Note: the PDK is modified. The flow below ran on ASAP7 with modified .lib files, in which the cells' delays, pin capacitances and power were randomly rescaled. The results are therefore not those of the original ASAP7. The other PDK files (.lef, .gds, wire RC) are unchanged.

File: config.mk
export PLATFORM = asap7
export DESIGN_NAME = cache_refill
export DESIGN_NICKNAME = d
export VERILOG_FILES = /design/src/rtl/cache_refill.sv
export SDC_FILE = /design/constraint.sdc
export NUM_CORES = 1
export LEC_CHECK = 0
export BUFFER_PORTS_ARGS = -buffer_cell BUFx4_ASAP7_75t_R
export CORE_AREA = 1.5 1.5 12.5 9.4
export CORNER = TC
export CTS_BUF_LIST = BUFx8_ASAP7_75t_R BUFx16f_ASAP7_75t_R
export DETAILED_ROUTE_END_ITERATION = 8
export DIE_AREA = 0 0 14 10.9
export HOLD_SLACK_MARGIN = 5.0
export PLACE_DENSITY = 0.82
export SLEW_MARGIN = 10
export SYNTH_ARGS = -nofsm -noshare
export SYNTH_HDL_FRONTEND = slang
export SYNTH_SLANG_ARGS = --single-unit
export TC_NLDM_LIB_FILES = /design/modified/asap7sc7p5t_AO_RVT_TT_nldm_211120.lib /design/modified/asap7sc7p5t_INVBUF_RVT_TT_nldm_220122.lib /design/modified/asap7sc7p5t_OA_RVT_TT_nldm_211120.lib /design/modified/asap7sc7p5t_SIMPLE_RVT_TT_nldm_211120.lib /design/modified/asap7sc7p5t_SEQ_RVT_TT_nldm_220123.lib
export TNS_END_PERCENT = 30
File: constraint.sdc
# times in ps, capacitances in fF
create_clock -name clk -period 260 [get_ports clk]
set_input_delay 0 -clock clk [delete_from_list [all_inputs] [get_ports clk]]
set_output_delay 0 -clock clk [all_outputs]
set_load 1 [all_outputs]
File: src/rtl/cache_refill.sv
// cache_refill: line-refill engine feeding the cache/tag SRAM port.
// A request first invalidates the line (tag write of 0). An invalidate-only request
// then finishes. A fill request then fetches four words from memory, writes them into the
// cache SRAM as they arrive, and finally writes the valid tag. A stall watchdog aborts
// a fetch that waits too long for the memory side.
module cache_refill #(
  parameter int TIMEOUT = 64,  // stalled cycles before abort, 0 = never abort
  parameter int TO_W    = 8    // stall counter width, 2**TO_W > TIMEOUT
) (
  input  logic        clk,
  input  logic        reset,             // synchronous, active-low
  input  logic        req_vld_i,
  output logic        req_rdy_o,
  input  logic [31:0] req_addr_i,
  input  logic        req_inv_i,
  output logic        mem_avld_o,
  input  logic        mem_ardy_i,
  output logic [31:0] mem_addr_o,
  input  logic        mem_rvld_i,
  output logic        mem_rrdy_o,
  input  logic [31:0] mem_rdata_i,
  output logic        fill_enb_o,
  output logic [8:0]  fill_addr_o,
  output logic [31:0] fill_data_o,
  output logic [3:0]  fill_web_tag_o,
  output logic [3:0]  fill_web_cache_o,
  output logic        done_o,
  output logic        err_o
);

  typedef enum logic [2:0] {
    S_IDLE,
    S_INVAL,
    S_MADDR,
    S_BEAT,
    S_TAG,
    S_DONE,
    S_ERR
  } state_t;

  state_t            state;
  logic [31:0]       addr_q;
  logic              inv_q;
  logic [1:0]        beat_cnt;
  logic [TO_W-1:0]   stall_cnt;

  logic [6:0]        idx;
  logic [22:0]       tag;
  logic [TO_W-1:0]   stall_inc;
  logic              stall_hit;

  assign idx       = addr_q[8:2];
  assign tag       = addr_q[31:9];
  assign stall_inc = stall_cnt + TO_W'(1);
  // The watchdog fires on the stalled cycle that brings the count up to TIMEOUT.
  assign stall_hit = (TIMEOUT != 0) && (stall_inc == TO_W'(TIMEOUT));

  // Request sequencing: invalidate, fetch, write beats, write tag, report.
  always_ff @(posedge clk) begin
    // NOTE: state registers use non-blocking assignments so every flop samples the
    // pre-edge values; blocking here would create order-dependent simulation results.
    if (!reset) begin
      state     <= S_IDLE;
      addr_q    <= '0;
      inv_q     <= 1'b0;
      beat_cnt  <= 2'd0;
      stall_cnt <= '0;
    end else begin
      unique case (state)
        S_IDLE: begin
          if (req_vld_i) begin
            addr_q <= req_addr_i;
            inv_q  <= req_inv_i;
            state  <= S_INVAL;
          end
        end
        S_INVAL: begin
          stall_cnt <= '0;
          state     <= inv_q ? S_DONE : S_MADDR;
        end
        S_MADDR: begin
          if (mem_ardy_i) begin
            stall_cnt <= '0;
            beat_cnt  <= 2'd0;
            state     <= S_BEAT;
          end else if (stall_hit) begin
            stall_cnt <= '0;
            state     <= S_ERR;
          end else begin
            stall_cnt <= stall_inc;
          end
        end
        S_BEAT: begin
          if (mem_rvld_i) begin
            stall_cnt <= '0;
            beat_cnt  <= beat_cnt + 2'd1;
            if (beat_cnt == 2'd3) state <= S_TAG;
          end else if (stall_hit) begin
            stall_cnt <= '0;
            state     <= S_ERR;
          end else begin
            stall_cnt <= stall_inc;
          end
        end
        S_TAG:   state <= S_DONE;
        S_DONE:  state <= S_IDLE;
        S_ERR:   state <= S_IDLE;
        default: state <= S_IDLE;
      endcase
    end
  end

  // Memory address is the word-aligned request address, held for the whole request.
  assign mem_addr_o = addr_q & 32'hFFFF_FFFC;
  assign req_rdy_o  = (state == S_IDLE);

  // Output decode from state; beat writes follow mem_rvld_i in the same cycle.
  always_comb begin
    // NOTE: every output gets an idle default first so no path through the case
    // leaves a value unassigned, which would otherwise infer a latch.
    mem_avld_o       = 1'b0;
    mem_rrdy_o       = 1'b0;
    fill_enb_o       = 1'b1;
    fill_addr_o      = 9'd0;
    fill_data_o      = 32'd0;
    fill_web_tag_o   = 4'b1111;
    fill_web_cache_o = 4'b1111;
    done_o           = 1'b0;
    err_o            = 1'b0;
    // Outputs stay idle while reset is held low, even before the state register clears.
    if (reset) begin
      unique case (state)
        S_INVAL: begin
          fill_enb_o     = 1'b0;
          fill_addr_o    = {2'b00, idx};
          fill_web_tag_o = 4'b0000;
        end
        S_MADDR: mem_avld_o = 1'b1;
        S_BEAT: begin
          mem_rrdy_o = 1'b1;
          if (mem_rvld_i) begin
            fill_enb_o       = 1'b0;
            fill_addr_o      = {idx, beat_cnt};
            fill_data_o      = mem_rdata_i;
            fill_web_cache_o = 4'b0000;
          end
        end
        S_TAG: begin
          fill_enb_o     = 1'b0;
          fill_addr_o    = {2'b00, idx};
          fill_data_o    = {1'b1, 8'd0, tag};
          fill_web_tag_o = 4'b0000;
        end
        S_DONE:  done_o = 1'b1;
        S_ERR:   err_o  = 1'b1;
        default: ;
      endcase
    end
  end

endmodule
File: asap7_excerpts/config.mk
# From asap7/config.mk (excerpt)
# The design's config.mk overrides what is set with ?=.
export DONT_USE_CELLS          = *x1p*_ASAP7* *xp*_ASAP7*
export DONT_USE_CELLS          += SDF* ICG*
export IO_PLACER_H             ?= M4
export IO_PLACER_V             ?= M5
export PLACE_DENSITY ?= 0.60
export MIN_ROUTING_LAYER       ?= M2
export MIN_CLK_ROUTING_LAYER   ?= M4
export MAX_ROUTING_LAYER       ?= M7
File: asap7_excerpts/tech.lef
# From asap7/lef/asap7_tech_1x_201209.lef (excerpt)
LAYER M2
  TYPE ROUTING ;
  DIRECTION HORIZONTAL ;
  WIDTH 0.018 ;
  PITCH 0.045 0.036 ;
END M2
LAYER M3
  TYPE ROUTING ;
  DIRECTION VERTICAL ;
  PITCH 0.036 ;
  WIDTH 0.018 ;
END M3
LAYER M4
  TYPE ROUTING ;
  DIRECTION HORIZONTAL ;
  PITCH 0.048 ;
  WIDTH 0.024 ;
END M4
LAYER M5
  TYPE ROUTING ;
  DIRECTION VERTICAL ;
  PITCH 0.048 ;
  WIDTH 0.024 ;
END M5
LAYER M6
  TYPE ROUTING ;
  DIRECTION HORIZONTAL ;
  PITCH 0.064 ;
  WIDTH 0.032 ;
END M6
LAYER M7
  TYPE ROUTING ;
  DIRECTION VERTICAL ;
  PITCH 0.064 ;
  WIDTH 0.032 ;
  TYPE ROUTING ;
  DIRECTION VERTICAL ;
END M7
# From asap7/lef/asap7sc7p5t_28_R_1x_220121a.lef (excerpt)
SITE asap7sc7p5t
  CLASS CORE ;
  SIZE 0.054 BY 0.270 ;
END asap7sc7p5t
File: asap7_excerpts/setRC.tcl
# From asap7/setRC.tcl (excerpt)
# kohm/um and fF/um, for estimates until the routed wires are extracted.
set_layer_rc -layer M2 -resistance 4.62311E-02 -capacitance 1.84542E-01
set_layer_rc -layer M3 -resistance 3.63251E-02 -capacitance 1.53955E-01
set_layer_rc -layer M4 -resistance 2.03083E-02 -capacitance 1.89434E-01
set_layer_rc -layer M5 -resistance 1.93005E-02 -capacitance 1.71593E-01
set_layer_rc -layer M6 -resistance 1.18619E-02 -capacitance 1.76146E-01
set_layer_rc -layer M7 -resistance 1.25311E-02 -capacitance 1.47030E-01
set_wire_rc -signal -resistance 3.23151E-02 -capacitance 1.73323E-01
set_wire_rc -clock -resistance 5.13971E-02 -capacitance 1.44549E-01
File: asap7_excerpts/modified/cells.lib
/* modified .lib (not the original values) */
/* An excerpt, not the whole library; the values are the modified ones that the flow read. Cells:
   for some kinds of gate, the type with the most instances after synthesis (run 1). Some cells of
   the worst setup path after synthesis (run 1) are included. Some of that path's arcs have their
   delay table, with only the index points near the path's slews and loads. Where several tables fit
   an arc's edges, the slowest sets its delay; tables that set no delay on this path are left out.
   Further tables are examples, with their first few index points only. All files have the units and
   conditions of the first. Everything else is left out. */
/* /design/modified/asap7sc7p5t_AO_RVT_TT_nldm_211120.lib (modified) */
library (asap7sc7p5t_AO_RVT_TT_nldm_211120) {
  delay_model : table_lookup;
  capacitive_load_unit (1,ff);
  leakage_power_unit : "1pW";
  time_unit : "1ps";
  voltage_unit : "1V";
  nom_voltage : 0.7;
  lu_table_template (delay_template_7x7_x1) {
    variable_1 : input_net_transition;
    variable_2 : total_output_net_capacitance;
  }
  cell (AO21x1_ASAP7_75t_R) {
    area : 0.08748;
    leakage_power () {
      value : 54.5999;
    }
    pin (Y) {
      direction : output;
      function : "(A1 * A2) + (B)";
      max_capacitance : 46.08;
      timing () {
        related_pin : "A1";
        timing_sense : positive_unate;
        timing_type : combinational;
        cell_rise (delay_template_7x7_x1) {
          index_1 ("5, 10, 20");
          index_2 ("0.72, 1.44");
          values ( \
            "21.877, 26.171", \
            "23.3307, 27.6225", \
            "26.0009, 30.2973" \
          );
        }
      }
    }
    pin (A1) {
      direction : input;
      capacitance : 0.567145;
    }
    pin (A2) {
      direction : input;
      capacitance : 0.58142;
    }
    pin (B) {
      direction : input;
      capacitance : 0.582152;
    }
  }
}
/* /design/modified/asap7sc7p5t_INVBUF_RVT_TT_nldm_220122.lib (modified) */
library (asap7sc7p5t_INVBUF_RVT_TT_nldm_211120) {
  lu_table_template (delay_template_7x7_x1) {
    variable_1 : input_net_transition;
    variable_2 : total_output_net_capacitance;
  }
  power_lut_template (power_template_7x7_x1) {
    variable_1 : input_transition_time;
    variable_2 : total_output_net_capacitance;
  }
  cell (BUFx2_ASAP7_75t_R) {
    area : 0.0729;
    leakage_power () {
      value : 68.213;
    }
    pin (Y) {
      direction : output;
      function : "A";
      max_capacitance : 92.16;
      timing () {
        related_pin : "A";
        timing_sense : positive_unate;
        timing_type : combinational;
        cell_rise (delay_template_7x7_x1) {
          index_1 ("5, 10");
          index_2 ("1.44, 2.88, 5.76");
          values ( \
            "12.5115, 14.9611, 19.3753", \
            "13.8249, 16.223, 20.7181" \
          );
        }
      }
      internal_power () {
        related_pin : "A";
        rise_power (power_template_7x7_x1) {
          index_1 ("5, 10");
          index_2 ("1.44, 2.88");
          values ( \
            "0.15989, 0.167536", \
            "0.156536, 0.163547" \
          );
        }
      }
    }
    pin (A) {
      direction : input;
      capacitance : 0.641135;
    }
  }
  cell (INVx1_ASAP7_75t_R) {
    area : 0.04374;
    leakage_power () {
      value : 37.3459;
    }
    pin (Y) {
      direction : output;
      function : "!A";
      max_capacitance : 46.08;
      timing () {
        related_pin : "A";
        timing_sense : negative_unate;
        timing_type : combinational;
        cell_rise (delay_template_7x7_x1) {
          index_1 ("5, 10");
          index_2 ("0.72, 1.44, 2.88");
          values ( \
            "7.59787, 10.8254, 17.1331", \
            "9.5693, 12.7775, 19.0442" \
          );
        }
      }
    }
    pin (A) {
      direction : input;
      capacitance : 0.607529;
    }
  }
}
/* /design/modified/asap7sc7p5t_OA_RVT_TT_nldm_211120.lib (modified) */
library (asap7sc7p5t_OA_RVT_TT_nldm_211120) {
  lu_table_template (delay_template_7x7_x1) {
    variable_1 : input_net_transition;
    variable_2 : total_output_net_capacitance;
  }
  power_lut_template (power_template_7x7_x1) {
    variable_1 : input_transition_time;
    variable_2 : total_output_net_capacitance;
  }
  cell (OA211x2_ASAP7_75t_R) {
    area : 0.11664;
    leakage_power () {
      value : 87.1453;
    }
    pin (Y) {
      direction : output;
      function : "(A1 * B * C) + (A2 * B * C)";
      max_capacitance : 92.16;
      timing () {
        related_pin : "A1";
        timing_sense : positive_unate;
        timing_type : combinational;
        cell_rise (delay_template_7x7_x1) {
          index_1 ("5, 10, 20");
          index_2 ("1.44, 2.88, 5.76");
          values ( \
            "24.2258, 28.0812, 34.5182", \
            "25.5233, 29.3835, 35.8129", \
            "28.3735, 32.2198, 38.6302" \
          );
        }
      }
      internal_power () {
        related_pin : "C";
        when : "(!A1 * A2 * B)";
        rise_power (power_template_7x7_x1) {
          index_1 ("5, 10");
          index_2 ("1.44, 2.88");
          values ( \
            "0.237186, 0.244977", \
            "0.234702, 0.242668" \
          );
        }
      }
    }
    pin (A1) {
      direction : input;
      capacitance : 0.468568;
    }
    pin (A2) {
      direction : input;
      capacitance : 0.496232;
    }
    pin (B) {
      direction : input;
      capacitance : 0.37806;
    }
    pin (C) {
      direction : input;
      capacitance : 0.388276;
    }
  }
}
/* /design/modified/asap7sc7p5t_SIMPLE_RVT_TT_nldm_211120.lib (modified) */
library (asap7sc7p5t_SIMPLE_RVT_TT_nldm_211120) {
  lu_table_template (delay_template_7x7_x1) {
    variable_1 : input_net_transition;
    variable_2 : total_output_net_capacitance;
  }
  cell (AND2x2_ASAP7_75t_R) {
    area : 0.08748;
    pin (Y) {
      direction : output;
      function : "(A * B)";
      max_capacitance : 92.16;
      timing () {
        related_pin : "B";
        timing_sense : positive_unate;
        timing_type : combinational;
        cell_rise (delay_template_7x7_x1) {
          index_1 ("10, 20, 40");
          index_2 ("1.44, 2.88");
          values ( \
            "23.9879, 28.098", \
            "27.4627, 31.5425", \
            "33.2716, 37.4512" \
          );
        }
      }
    }
    pin (A) {
      direction : input;
      capacitance : 0.521992;
    }
    pin (B) {
      direction : input;
      capacitance : 0.568428;
    }
  }
  cell (AND3x1_ASAP7_75t_R) {
    area : 0.08748;
    leakage_power () {
      value : 72.5472;
    }
    pin (Y) {
      direction : output;
      function : "(A * B * C)";
      max_capacitance : 46.08;
    }
    pin (A) {
      direction : input;
      capacitance : 0.636935;
    }
    pin (B) {
      direction : input;
      capacitance : 0.597256;
    }
    pin (C) {
      direction : input;
      capacitance : 0.596473;
    }
  }
  cell (NAND2x1_ASAP7_75t_R) {
    area : 0.08748;
    leakage_power () {
      value : 63.8648;
    }
    pin (Y) {
      direction : output;
      function : "(!A) + (!B)";
      max_capacitance : 46.08;
      timing () {
        related_pin : "A";
        timing_sense : negative_unate;
        timing_type : combinational;
        cell_rise (delay_template_7x7_x1) {
          index_1 ("5, 10");
          index_2 ("0.72, 1.44, 2.88");
          values ( \
            "12.245, 15.7427, 22.5649", \
            "14.2691, 17.8817, 24.6811" \
          );
        }
      }
    }
    pin (A) {
      direction : input;
      capacitance : 0.950576;
    }
    pin (B) {
      direction : input;
      capacitance : 0.950718;
    }
  }
  cell (NOR2x1_ASAP7_75t_R) {
    area : 0.08748;
    leakage_power () {
      value : 52.5202;
    }
    pin (Y) {
      direction : output;
      function : "(!A * !B)";
      max_capacitance : 46.08;
      timing () {
        related_pin : "A";
        timing_sense : negative_unate;
        timing_type : combinational;
        cell_rise (delay_template_7x7_x1) {
          index_1 ("5, 10");
          index_2 ("0.72, 1.44");
          values ( \
            "9.11622, 11.872", \
            "10.5931, 13.3707" \
          );
        }
      }
    }
    pin (A) {
      direction : input;
      capacitance : 0.851156;
    }
    pin (B) {
      direction : input;
      capacitance : 0.864603;
    }
  }
  cell (OR3x1_ASAP7_75t_R) {
    area : 0.08748;
    leakage_power () {
      value : 35.5631;
    }
    pin (Y) {
      direction : output;
      function : "(A) + (B) + (C)";
      max_capacitance : 46.08;
    }
    pin (A) {
      direction : input;
      capacitance : 0.585594;
    }
    pin (B) {
      direction : input;
      capacitance : 0.547531;
    }
    pin (C) {
      direction : input;
      capacitance : 0.547815;
    }
  }
  cell (OR4x1_ASAP7_75t_R) {
    area : 0.10206;
    pin (Y) {
      direction : output;
      function : "(A) + (B) + (C) + (D)";
      max_capacitance : 46.08;
      timing () {
        related_pin : "A";
        timing_sense : positive_unate;
        timing_type : combinational;
        cell_fall (delay_template_7x7_x1) {
          index_1 ("20, 40");
          index_2 ("1.44, 2.88, 5.76");
          values ( \
            "45.9649, 53.7345, 66.7688", \
            "52.6953, 60.4041, 73.4486" \
          );
        }
      }
    }
    pin (A) {
      direction : input;
      capacitance : 0.590213;
    }
    pin (B) {
      direction : input;
      capacitance : 0.546336;
    }
    pin (C) {
      direction : input;
      capacitance : 0.542299;
    }
    pin (D) {
      direction : input;
      capacitance : 0.56156;
    }
  }
  cell (OR5x1_ASAP7_75t_R) {
    area : 0.11664;
    pin (Y) {
      direction : output;
      function : "(A) + (B) + (C) + (D) + (E)";
      max_capacitance : 46.08;
      timing () {
        related_pin : "D";
        timing_sense : positive_unate;
        timing_type : combinational;
        cell_fall (delay_template_7x7_x1) {
          index_1 ("10, 20, 40");
          index_2 ("0.72, 1.44");
          values ( \
            "54.0746, 59.4361", \
            "56.4592, 61.7997", \
            "60.6474, 66.0034" \
          );
        }
      }
    }
    pin (A) {
      direction : input;
      capacitance : 0.511494;
    }
    pin (B) {
      direction : input;
      capacitance : 0.46497;
    }
    pin (C) {
      direction : input;
      capacitance : 0.463326;
    }
    pin (D) {
      direction : input;
      capacitance : 0.46395;
    }
    pin (E) {
      direction : input;
      capacitance : 0.500885;
    }
  }
  cell (TIELOx1_ASAP7_75t_R) {
    area : 0.04374;
    leakage_power () {
      value : 1.00991;
    }
    pin (L) {
      direction : output;
      function : "0";
    }
  }
  cell (XNOR2x1_ASAP7_75t_R) {
    area : 0.17496;
    pin (Y) {
      direction : output;
      function : "(A * B) + (!A * !B)";
      max_capacitance : 46.08;
      timing () {
        related_pin : "B";
        timing_sense : negative_unate;
        timing_type : combinational;
        when : "!A";
        cell_rise (delay_template_7x7_x1) {
          index_1 ("20, 40");
          index_2 ("0.72, 1.44");
          values ( \
            "13.8335, 16.9277", \
            "17.3701, 21.0452" \
          );
        }
      }
    }
    pin (A) {
      direction : input;
      capacitance : 1.32202;
    }
    pin (B) {
      direction : input;
      capacitance : 1.31922;
    }
  }
  cell (XOR2x2_ASAP7_75t_R) {
    area : 0.16038;
    leakage_power () {
      value : 172.292;
    }
    pin (Y) {
      direction : output;
      function : "(A * !B) + (!A * B)";
      max_capacitance : 92.16;
    }
    pin (A) {
      direction : input;
      capacitance : 0.801128;
    }
    pin (B) {
      direction : input;
      capacitance : 0.845667;
    }
  }
}
/* /design/modified/asap7sc7p5t_SEQ_RVT_TT_nldm_220123.lib (modified) */
library (asap7sc7p5t_SEQ_RVT_TT_nldm_220123) {
  lu_table_template (delay_template_7x7) {
    variable_1 : input_net_transition;
    variable_2 : total_output_net_capacitance;
  }
  power_lut_template (passive_power_template_7x1) {
    variable_1 : input_transition_time;
  }
  cell (DFFHQNx1_ASAP7_75t_R) {
    area : 0.2916;
    leakage_power () {
      value : 158.519;
    }
    pin (QN) {
      direction : output;
      function : "IQN";
      max_capacitance : 46.08;
      timing () {
        related_pin : "CLK";
        timing_sense : non_unate;
        timing_type : rising_edge;
        cell_fall (delay_template_7x7) {
          index_1 ("5, 10, 20");
          index_2 ("2.88, 5.76");
          values ( \
            "57.766, 69.9438", \
            "59.4694, 71.6476", \
            "62.6752, 74.8564" \
          );
        }
      }
    }
    pin (CLK) {
      direction : input;
      capacitance : 0.493725;
      internal_power () {
        when : "(!D * !QN)";
        fall_power (passive_power_template_7x1) {
          index_1 ("5, 10, 20");
          values ( \
            "0.59679, 0.593221, 0.587086" \
          );
        }
      }
    }
    pin (D) {
      direction : input;
      capacitance : 0.581175;
    }
    ff (IQN,IQNN) {
      clocked_on : "CLK";
      next_state : "!D";
    }
  }
}
The following results are with the modified .lib, not the original.
The excerpt's cells in the synthesized netlist (run 1)
{"cell": "BUFx2", "n": 65, "total_area_um2": 4.738}
{"cell": "DFFHQNx1", "n": 44, "total_area_um2": 12.830}
{"cell": "INVx1", "n": 41, "total_area_um2": 1.793}
{"cell": "OA211x2", "n": 34, "total_area_um2": 3.966}
{"cell": "AO21x1", "n": 32, "total_area_um2": 2.799}
{"cell": "AND3x1", "n": 17, "total_area_um2": 1.487}
{"cell": "AND2x2", "n": 9, "total_area_um2": 0.787}
{"cell": "NAND2x1", "n": 6, "total_area_um2": 0.525}
{"cell": "OR3x1", "n": 6, "total_area_um2": 0.525}
{"cell": "XOR2x2", "n": 2, "total_area_um2": 0.321}
{"cell": "OR5x1", "n": 2, "total_area_um2": 0.233}
{"cell": "OR4x1", "n": 2, "total_area_um2": 0.204}
{"cell": "NOR2x1", "n": 2, "total_area_um2": 0.175}
{"cell": "XNOR2x1", "n": 1, "total_area_um2": 0.175}
{"cell": "TIELOx1", "n": 1, "total_area_um2": 0.044}
{"cell": "types not in the excerpt (22)", "n": 72, "total_area_um2": 8.850}
{"cell": "total", "n": 336, "total_area_um2": 39.453}

Slew, load and delay along the worst setup path after synthesis (run 1)
Ideal clock, no wire load.
{"block": "synth_launch", "path_type": "register to register", "launch_clk_at_ps": 0.0}
{"cell": "DFFHQNx1", "arc": "CLK->QN", "edges": "rise->fall", "in_slew_ps": 0.0, "load_cap_fF": 3.49, "arc_delay_ps": 58.6}
{"cell": "OR4x1", "arc": "A->Y", "edges": "fall->fall", "in_slew_ps": 38.0, "load_cap_fF": 2.36, "arc_delay_ps": 57.0}
{"cell": "OR5x1", "arc": "D->Y", "edges": "fall->fall", "in_slew_ps": 30.1, "load_cap_fF": 1.32, "arc_delay_ps": 63.0}
{"cell": "XNOR2x1", "arc": "B->Y", "edges": "fall->rise", "in_slew_ps": 24.5, "load_cap_fF": 0.57, "arc_delay_ps": 14.0}
{"cell": "AND2x2", "arc": "B->Y", "edges": "rise->rise", "in_slew_ps": 16.4, "load_cap_fF": 0.58, "arc_delay_ps": 23.8}
{"block": "synth_path_end", "t_arrival_ps": 216.4, "required_time_ps": 241.3, "path_slack_ps": 24.9}

The following results are with the modified .lib, not the original.
==> parameters.txt, run 1 <==
Parameter                              Value

Power
  Fraction of power consumed by the clock network ... 13.4%
  Internal power of the cells ... ~0.7 mW
  Proportion of power drawn by flip-flops and latches ... between 30% and 40%
  Standby leakage power ... 35.7 nW
  Switching power summed over all nets ... 0.362 mW
  Cell Pwr Density ... between 15000 and 20000 nW/um^2
  Switching portion of total power ... about a third
  Logic pwr share ... between 50% and 60%
  Maximum resistive drop on vdd ... 7.78 mV

Global routing
  Vias in the first global route ... approximately 3600
  GRT Resource Usage Total ... 9.20%
  Overflow left after global routing ... 0
  Maximum number of pins on one net before global-route repair ... 44
  Wire length of the first global-routing pass ... approximately 1900 um

CTS
  Clock transition at path regs ... 14 ps
  H-tree depth ... 2
  Cell chosen for the clock root ... BUFx8_ASAP7_75t_R
  Clock latency reported for the late side of the worst-skew pair ... 36 ps
  CTS max path bufs ... 2
  TritonCTS clock tree ... done
  Number of buffers inserted during clock tree synthesis ... 5
  Clock sink count ... 44

Setup path
  Critical path data required time ... 260 ps
  Largest stage delay on the critical path ... 65 ps
  Worst R2R Start ... state[1]$_SDFFE_PN0P_
  Startpoint type of the worst setup path ... flop
  Maximum fanout encountered on the critical timing path ... 4
  Cell Chain, Critical Path ... BUFx3 > AND4x2 > AND2x4 > BUFx3 > AO21x1 > BUFx5
  Count of cells along the worst register-to-register path ... 6
  Reg2reg setup slack ... 7 ps
  Cell with the largest stage delay on the worst path ... DFFHQNx1_ASAP7_75t_R
  Worst R2R End ... stall_cnt[4]$_SDFFE_PN0P_
  Critical Path Sink Type ... primary output
  Kind of critical path ... flop to primary output
  Dominant cell type by count on the critical path ... BUFx3_ASAP7_75t_R
  Arrival time reported for the critical path endpoint ... 257 ps

Yosys
  Post-synthesis cell area ... ~39 um^2
  Yosys Warn Count ... 1
  Yosys top cell area share ... 32.5%
  Synthesized netlist cell count ... about 340
  Proportion of synthesized chip area in sequential cells ... 32.5%
  Syn Area/Cell ... 0.117 um^2
  Flip-flop and latch count after synthesis ... 44
  Number of distinct library cells after synthesis ... 37
  Synth area leader ... DFFHQNx1_ASAP7_75t_R
  Ranking of synthesized cells by area ... DFFHQNx1_ASAP7_75t_R, BUFx2_ASAP7_75t_R, OA211x2_ASAP7_75t_R

STA
  Relative max-transition margin ... 79.2%
  Fin crit period ... about 260 ps
  Sum Neg Setup Slack ... 0 ps
  Actual transition at the worst max-transition pin ... 66.6 ps
  Share of the clock period used by the worst path after layout ... 98.9%
  Number of max-slew violations in the final report ... 0
  Setup repair after global routing missed its margin ... yes
  Achievable frequency ... slightly below 4000 MHz
  Final setup violation count ... 0
  Final Hold Viols ... 0
  Worst Skew ... 2.18 ps

Die
  Number of primary I/O pins ... ~160
  Horizontal extent of the die ... 14 um
  Std cell rows ... 28
  Die H ... 10.9 um
  Core box area ... 82.9 um^2
  Full die area ... 153 um^2
  Starting utilization of the core area ... 47.6%

Routing
  Via count ... between 3000 and 4000
  Total routed wire length on the M2 layer ... 470 um
  Detailed Route WL ... 1230 um
  Violation count after the first detailed-route iteration ... 119
  M4 WL ... approximately 170 um
  Remaining antenna violation count ... 0
  Routed length on M3 ... 542 um
  Routed wire length per instance ... approximately 2.3 um
  Per-cell via count in the routed design ... roughly 7.1
  Count of unresolved DRC violations after routing ... 0
  Total iterations of the first detailed-routing run ... 2

Finish
  Synthesis-to-finish area growth ... 47.0%
  Final-stage net count ... 558
  Most used cells in the layout excluding fill and tap cells ... BUFx4_ASAP7_75t_R, DFFHQNx1_ASAP7_75t_R, INVx1_ASAP7_75t_R, OA211x2_ASAP7_75t_R, AO21x1_ASAP7_75t_R
  Fin cells ... 545
  Diodes inserted ... 0
  Most common cell after layout, fill and taps aside ... BUFx4_ASAP7_75t_R
  Share of post-route cells with drive strength above 1 ... approximately three fifths

Min path
  End point of the worst hold path ... beat_cnt[1]$_SDFFE_PN0P_
  Startpoint of the worst hold path ... reset
  Hold depth ... 2
  Worst hold path type ... input pin to flop

Place
  Input/output buffers ... 152
  Global placement routability congestion ... 0.568
  Half-perimeter wire length after detailed placement ... ~900 um
  # placed instances ... just under 500

Run status
  Result of the run ... finished clean

Flow run
  Maximum capacitance violations ... 0
## cells by family (layout without fill, tap and decap cells)
| logic type | Yosys count | count (layout) | synth area share (%) |
|---|---|---|---|
| AO/OA/AOI/OAI | 117 | 117 | 33.6 |
| XOR/XNOR | 4 | 4 | 1.66 |
| buffers and inverters | 111 | 263 | 17.6 |
| flip-flops | 44 | 44 | 32.5 |
| other | 1 | 2 | 0.111 |
| AND/OR/NAND/NOR | 59 | 59 | 14.5 |
## cell usage after synthesis
cell / instances
AND2x2_ASAP7_75t_R: 9
AND2x4_ASAP7_75t_R: 3
AND3x1_ASAP7_75t_R: 17
AND3x4_ASAP7_75t_R: 1
AND4x1_ASAP7_75t_R: 4
AND4x2_ASAP7_75t_R: 1
AND5x1_ASAP7_75t_R: 1
AO21x1_ASAP7_75t_R: 32
AO221x1_ASAP7_75t_R: 1
AO31x2_ASAP7_75t_R: 1
AO32x1_ASAP7_75t_R: 24
AO33x2_ASAP7_75t_R: 1
AOI21x1_ASAP7_75t_R: 1
AOI221x1_ASAP7_75t_R: 1
BUFx2_ASAP7_75t_R: 65
BUFx3_ASAP7_75t_R: 2
DFFHQNx1_ASAP7_75t_R: 44
INVx1_ASAP7_75t_R: 41
INVx2_ASAP7_75t_R: 1
INVx4_ASAP7_75t_R: 2
NAND2x1_ASAP7_75t_R: 6
NAND2x2_ASAP7_75t_R: 1
NOR2x1_ASAP7_75t_R: 2
OA211x2_ASAP7_75t_R: 34
OA21x2_ASAP7_75t_R: 10
OA22x2_ASAP7_75t_R: 1
OA31x2_ASAP7_75t_R: 2
OAI21x1_ASAP7_75t_R: 2
OAI22x1_ASAP7_75t_R: 7
OR2x2_ASAP7_75t_R: 4
OR3x1_ASAP7_75t_R: 6
OR4x1_ASAP7_75t_R: 2
OR5x1_ASAP7_75t_R: 2
TIELOx1_ASAP7_75t_R: 1
XNOR2x1_ASAP7_75t_R: 1
XNOR2x2_ASAP7_75t_R: 1
XOR2x2_ASAP7_75t_R: 2
## power by group through the flow
stage | clock network (mW) | registers (mW) | logic (mW)
after floorplan | 0 | 0.333 | 0.435
after global placement | 0 | 0.339 | 0.548
after detailed placement | 0 | 0.339 | 0.556
after CTS | 0.146 | 0.331 | 0.584
final | 0.145 | 0.331 | 0.605
after global routing | 0.152 | 0.333 | 0.630
## layer usage
metal | part of all wire, % | global-route usage [%] | up-vias
M1 | - | - | 1460
M6 | 0 | 0 | 0
M4 | 14 | 4.78 | 62
M2 | 38 | 20.9 | 2009
M5 | 3.7 | 2.45 | 0
M7 | 0 | 0 | -
M3 | 44 | 16.8 | 332
## worst max-delay path: cells and delay by family, from the launching register on
family	cells	cell delay [ps]
buffers and inverters	3	54
flip-flops	1	65
AND/OR/NAND/NOR	2	79
AO/OA/AOI/OAI	1	23
## registers in the layout, indices dropped and copies added, names as in the netlist
name	count
state	3
addr_q	30
beat_cnt	2
stall_cnt	8
inv_q	1
## what timing repair did
item	in CTS	in global routing
setup buffers	6	8
endpoints found under the setup margin	46	21
cloned	0	2
pin swaps	0	9
hold endpoints to repair	31	0
resized for setup	8	9
hold buffers	31	0
## metrics by stage
| stage | power [mW] | cell area [um^2] | hold slack (ps) | utilization, % | worst slack [ps] |
|---|---|---|---|---|---|
| after global placement | 0.887 | 52.9 | 34.8 | 63.8 | 16.2 |
| after global routing | 1.11 | 58.0 | 5.92 | 70.0 | -2.19 |
| after CTS | 1.06 | 57.0 | 6.27 | 68.8 | 1.43 |
| final | 1.08 | 58.0 | 5.41 | 70.0 | 2.82 |
| after detailed placement | 0.895 | 52.9 | 35.0 | 63.8 | 11.2 |
| after floorplan | 0.768 | 39.5 | 15.6 | - | 24.9 |
## layout make-up
cell class | instances | area [um^2]
Clock buffer | 5 | 0.875
Multi-Input combinational cell | 180 | 19.7
Inverter | 44 | 2.08
Clock inverter | 3 | 0.277
Fill cell | 437 | 24.9
Timing Repair inverter | 1 | 0.0875
Tie cell | 2 | 0.0875
Sequential cell | 44 | 12.8
Tap cell | 56 | 1.63
Timing Repair Buffer | 210 | 20.4
## worst max-delay path by stage
stage / depth (start not counted) / end / startpoint
global placement: 5 / fill_data_o[14] / state[1]$_SDFFE_PN0P_
detailed placement: 5 / fill_data_o[18] / state[1]$_SDFFE_PN0P_
floorplan: 4 / stall_cnt[7]$_SDFFE_PN0P_ / stall_cnt[2]$_SDFFE_PN0P_
global route: 6 / fill_data_o[31] / state[2]$_SDFFE_PN0P_
finish: 6 / fill_data_o[31] / state[2]$_SDFFE_PN0P_
CTS: 6 / fill_enb_o / state[2]$_SDFFE_PN0P_
Power figures use the tool's default switching activity.
==> run 2: changes to the inputs <==
- ABC_AREA: unset -> 1
- CORE_AREA: 1.5 1.5 12.5 9.4 -> 1.5 1.5 12.5 9.5
- DIE_AREA: 0 0 14 10.9 -> 0 0 14 11
- PLACE_DENSITY: 0.82 -> 0.8
- SETUP_SLACK_MARGIN: unset -> 20.0
The following results are with the modified .lib, not the original.
==> parameters.txt, run 2 <==
Parameter                              Value

Global routing
  Maximum number of pins on one net before global-route repair ... 36 (was 44)
  Overflow left after global routing ... 0 (unchanged)
  GRT Resource Usage Total ... 8.96% (was 9.20%)
  Wire length of the first global-routing pass ... 1790 um (was 1850 um)
  Vias in the first global route ... 3339 (was 3601)

Finish
  Most used cells in the layout excluding fill and tap cells ... BUFx4_ASAP7_75t_R, OA21x2_ASAP7_75t_R, INVx1_ASAP7_75t_R, DFFHQNx1_ASAP7_75t_R, BUFx2_ASAP7_75t_R (was BUFx4_ASAP7_75t_R, DFFHQNx1_ASAP7_75t_R, INVx1_ASAP7_75t_R, OA211x2_ASAP7_75t_R, AO21x1_ASAP7_75t_R)
  Registers with the highest flip-flop counts ... addr_q (30), stall_cnt (8), state (3) (unchanged)
  Most common cell after layout, fill and taps aside ... BUFx4_ASAP7_75t_R (unchanged)
  Fin cells ... 563 (was 545)
  Synthesis-to-finish area growth ... 60.0% (was 47.0%)
  Number of fill cells in the layout ... 406 (was 437)
  Diodes inserted ... 0 (unchanged)
  Largest register by flop count ... addr_q (unchanged)
  Flip-flop count of the largest register after layout ... 30 (unchanged)
  Share of post-route cells with drive strength above 1 ... 70.1% (was 60.5%)
  Final-stage net count ... 575 (was 558)

Setup path
  Number of logic stages on the critical path including buffering ... 9 (was 6)
  Arrival time reported for the critical path endpoint ... 263 ps (was 257 ps)
  Count of cells along the worst register-to-register path ... 10 (was 6)
  Critical path launch point ... state[2]$_SDFFE_PN0P_ (unchanged)
  Reg2reg setup slack ... 11 ps (was 7 ps)
  Category of cells accounting for the largest share of critical-path delay ... simple AND/OR/NAND/NOR gates (unchanged)
  Worst R2R End ... stall_cnt[4]$_SDFFE_PN0P_ (unchanged)
  Worst R2R Start ... state[2]$_SDFFE_PN0P_ (was state[1]$_SDFFE_PN0P_)
  Startpoint type of the worst setup path ... flop (unchanged)
  Cell with the largest stage delay on the worst path ... DFFHQNx2_ASAP7_75t_R (was DFFHQNx1_ASAP7_75t_R)
  Kind of critical path ... flop to primary output (unchanged)
  Largest stage delay on the critical path ... 69 ps (was 65 ps)
  Critical Path Sink Type ... primary output (unchanged)
  Dominant cell type by count on the critical path ... BUFx6f_ASAP7_75t_R (was BUFx3_ASAP7_75t_R)
  Worst setup path endpoint ... fill_enb_o (was fill_data_o[31])
  Cell Chain, Critical Path ... INVx6 > NOR3x2 > NAND2x2 > NOR2x2 > BUFx10 > INVx5 > BUFx6f > AND2x4 > BUFx6f (was BUFx3 > AND4x2 > AND2x4 > BUFx3 > AO21x1 > BUFx5)
  Critical path data required time ... 260 ps (about the same)
  Maximum fanout encountered on the critical timing path ... 6 (was 4)
  Buf/Inv on CP ... 5 (was 3)

Yosys
  Leading register cell type out of synthesis ... DFFHQNx1_ASAP7_75t_R (unchanged)
  Synthesized netlist cell count ... 310 (was 336)
  Proportion of synthesized flip-flops having asynchronous set or reset ... 0% (unchanged)
  Yosys top cell area share ... 33.0% (was 32.5%)
  Top cells by instance count after synthesis ... OA21x2_ASAP7_75t_R, INVx1_ASAP7_75t_R, DFFHQNx1_ASAP7_75t_R (was BUFx2_ASAP7_75t_R, DFFHQNx1_ASAP7_75t_R, INVx1_ASAP7_75t_R)
  Number of distinct library cells after synthesis ... 33 (was 37)
  Proportion of synthesized chip area in sequential cells ... 33.0% (was 32.5%)
  Post-synthesis cell area ... 38.8 um^2 (was 39.5 um^2)
  Syn Area/Cell ... 0.125 um^2 (was 0.117 um^2)
  Yosys Warn Count ... 1 (unchanged)
  Synth area leader ... DFFHQNx1_ASAP7_75t_R (unchanged)
  Flip-flop and latch count after synthesis ... 44 (unchanged)
  Ranking of synthesized cells by area ... DFFHQNx1_ASAP7_75t_R, OA21x2_ASAP7_75t_R, AO22x2_ASAP7_75t_R (was DFFHQNx1_ASAP7_75t_R, BUFx2_ASAP7_75t_R, OA211x2_ASAP7_75t_R)
  Most frequent cell after synthesis ... OA21x2_ASAP7_75t_R (was BUFx2_ASAP7_75t_R)

STA
  Final setup violation count ... 1 (was 0)
  Worst Skew ... 1.99 ps (was 2.18 ps)
  Min setup slack post-route ... -2.94 ps (was 2.82 ps)
  Fin crit period ... 263 ps (was 257 ps)
  Relative max-transition margin ... 74.7% (was 79.2%)
  Sum Neg Setup Slack ... -2.94 ps (was 0 ps)
  Setup repair after global routing missed its margin ... yes (unchanged)
  Share of the clock period used by the worst path after layout ... 101% (was 98.9%)
  Final Hold Viols ... 0 (unchanged)
  Actual transition at the worst max-transition pin ... 81.0 ps (was 66.6 ps)
  Number of max-slew violations in the final report ... 0 (unchanged)
  Achievable frequency ... 3800 MHz (was 3890 MHz)

Power
  Cell Pwr Density ... 18600 nW/um^2 (about the same)
  Standby leakage power ... 40.8 nW (was 35.7 nW)
  Maximum resistive drop on vdd ... 7.65 mV (was 7.78 mV)
  Overall power consumption ... 1.16 mW (was 1.08 mW)

Routing
  Violation count after the first detailed-route iteration ... 55 (was 119)
  Count of unresolved DRC violations after routing ... 0 (unchanged)
  Total iterations of the first detailed-routing run ... 4 (was 2)
  Remaining antenna violation count ... 0 (unchanged)
  Routed wire length per instance ... 2.07 um (was 2.25 um)
  Per-cell via count in the routed design ... 6.32 (was 7.09)
  Detailed Route WL ... 1170 um (was 1230 um)
  Via count ... 3558 (was 3863)

CTS
  H-tree depth ... 2 (unchanged)
  Clock sink count ... 44 (unchanged)
  TritonCTS clock tree ... done (unchanged)
  Clock transition at path regs ... 13 ps (was 14 ps)
  Number of buffers inserted during clock tree synthesis ... 5 (unchanged)
  Cell chosen for the clock root ... BUFx8_ASAP7_75t_R (unchanged)
  CTS max path bufs ... 2 (unchanged)
  Clock latency reported for the late side of the worst-skew pair ... 36 ps (about the same)

Die
  Horizontal extent of the die ... 14 um (unchanged)
  Die H ... 11 um (was 10.9 um)
  Core box area ... 85.8 um^2 (was 82.9 um^2)
  Starting utilization of the core area ... 45.3% (was 47.6%)
  Number of primary I/O pins ... 157 (unchanged)
  Std cell rows ... 29 (was 28)
  Full die area ... 154 um^2 (was 153 um^2)

Place
  Half-perimeter wire length after detailed placement ... 877 um (was 895 um)
  # placed instances ... 503 (was 491)
  Global placement routability congestion ... 0.533 (was 0.568)
  Input/output buffers ... 152 (unchanged)

Run status
  Result of the run ... complete, but fails checks (was finished clean)
  Failing checks ... setup timing

Flow run
  Maximum capacitance violations ... 0 (unchanged)

Min path
  Worst hold path type ... input pin to flop (unchanged)
## run 2: cell count changes after synthesis, sizes merged, moves of 24 or more
cell and change:
NOR2 +27, BUF -42, OA211 -33, AO32 -24
AO21 -31, OA21 +57
## run 2: logic make-up (layout without fill, tap and decap cells)
kind of cell / after synthesis / in the layout / share of synthesized area [%]
and+or+nand+nor: 69 / 69 / 19.4
AOI/OAI and AO/OA: 112 / 112 / 33.5
other: 1 / 2 / 0.113
DFF: 44 / 44 / 33.0
xor gates and xnor gates: 4 / 4 / 1.69
buffers and inverters: 80 / 274 / 12.2
## run 2: tightest hold or removal path, delay by kind of cell
| family | cells | cell delay [ps] |
|---|---|---|
| AOI/OAI and AO/OA | 2 | 34 |
| buffers and inverters | 2 | 28 |
## run 2: cell type report
class | instances | area [um^2] | area share (%)
timing repair buffer | 212 | 22.0 | 35.4
tie | 2 | 0.0875 | 0.141
multi-input combinational | 185 | 21.7 | 34.9
inverter | 55 | 2.78 | 4.48
clock inverter | 2 | 0.160 | 0.258
clock buffer | 5 | 0.875 | 1.41
tap | 58 | 1.69 | 2.72
sequential | 44 | 12.9 | 20.7
## run 2: worst min-delay path by stage
stage / slack [ps] / cells past startpoint / startpoint / end
floorplan: 16 / 2 / reset / addr_q[5]$_SDFFE_PN0P_
global placement: 38 / 3 / mem_rvld_i / state[1]$_SDFFE_PN0P_
detailed placement: 39 / 3 / mem_rvld_i / state[1]$_SDFFE_PN0P_
CTS: 14 / 4 / req_addr_i[4] / addr_q[4]$_SDFFE_PN0P_
global route: 14 / 4 / req_addr_i[4] / addr_q[4]$_SDFFE_PN0P_
finish: 14 / 4 / req_addr_i[4] / addr_q[4]$_SDFFE_PN0P_
## run 2: routing by layer
metal  routed length (um)  up-vias  global-route usage, %
M7                      0        -                      0
M6                      0        0                      0
M5                     60        0                   2.64
M2                    452     1842                   20.1
M1                      -     1390                      -
M4                    136       80                   3.59
M3                    518      246                   17.3
## run 2: power breakdown
| part | internal, mW | leakage, nW | switching (mW) |
|---|---|---|---|
| registers | 0.322 | 6.91 | 0.0349 |
| logic | 0.360 | 33.2 | 0.306 |
| clock network | 0.0643 | 0.728 | 0.0712 |
| total | 0.746 | 40.8 | 0.412 |
## run 2: repair_timing
item	4_1_cts	5_1_grt
endpoints found under the hold margin	32	0
setup endpoints to repair	85	82
gates cloned	4	0
hold buffers	32	0
pin swaps	19	20
setup buffers	8	9
gates resized for setup	56	31
## run 2: metrics by stage
stage          utilization, %  worst slack, ps  hold slack [ps]  area, um^2
2_1_floorplan               -             16.6             15.6        38.9
3_3_place_gp             63.7            0.431             38.4        54.7
3_5_place_dp             63.7            -4.35             38.6        54.7
4_1_cts                  70.5            -3.81             13.6        60.5
5_1_grt                  72.4            -10.8             13.9        62.2
6_report                 72.4            -2.94             13.5        62.2
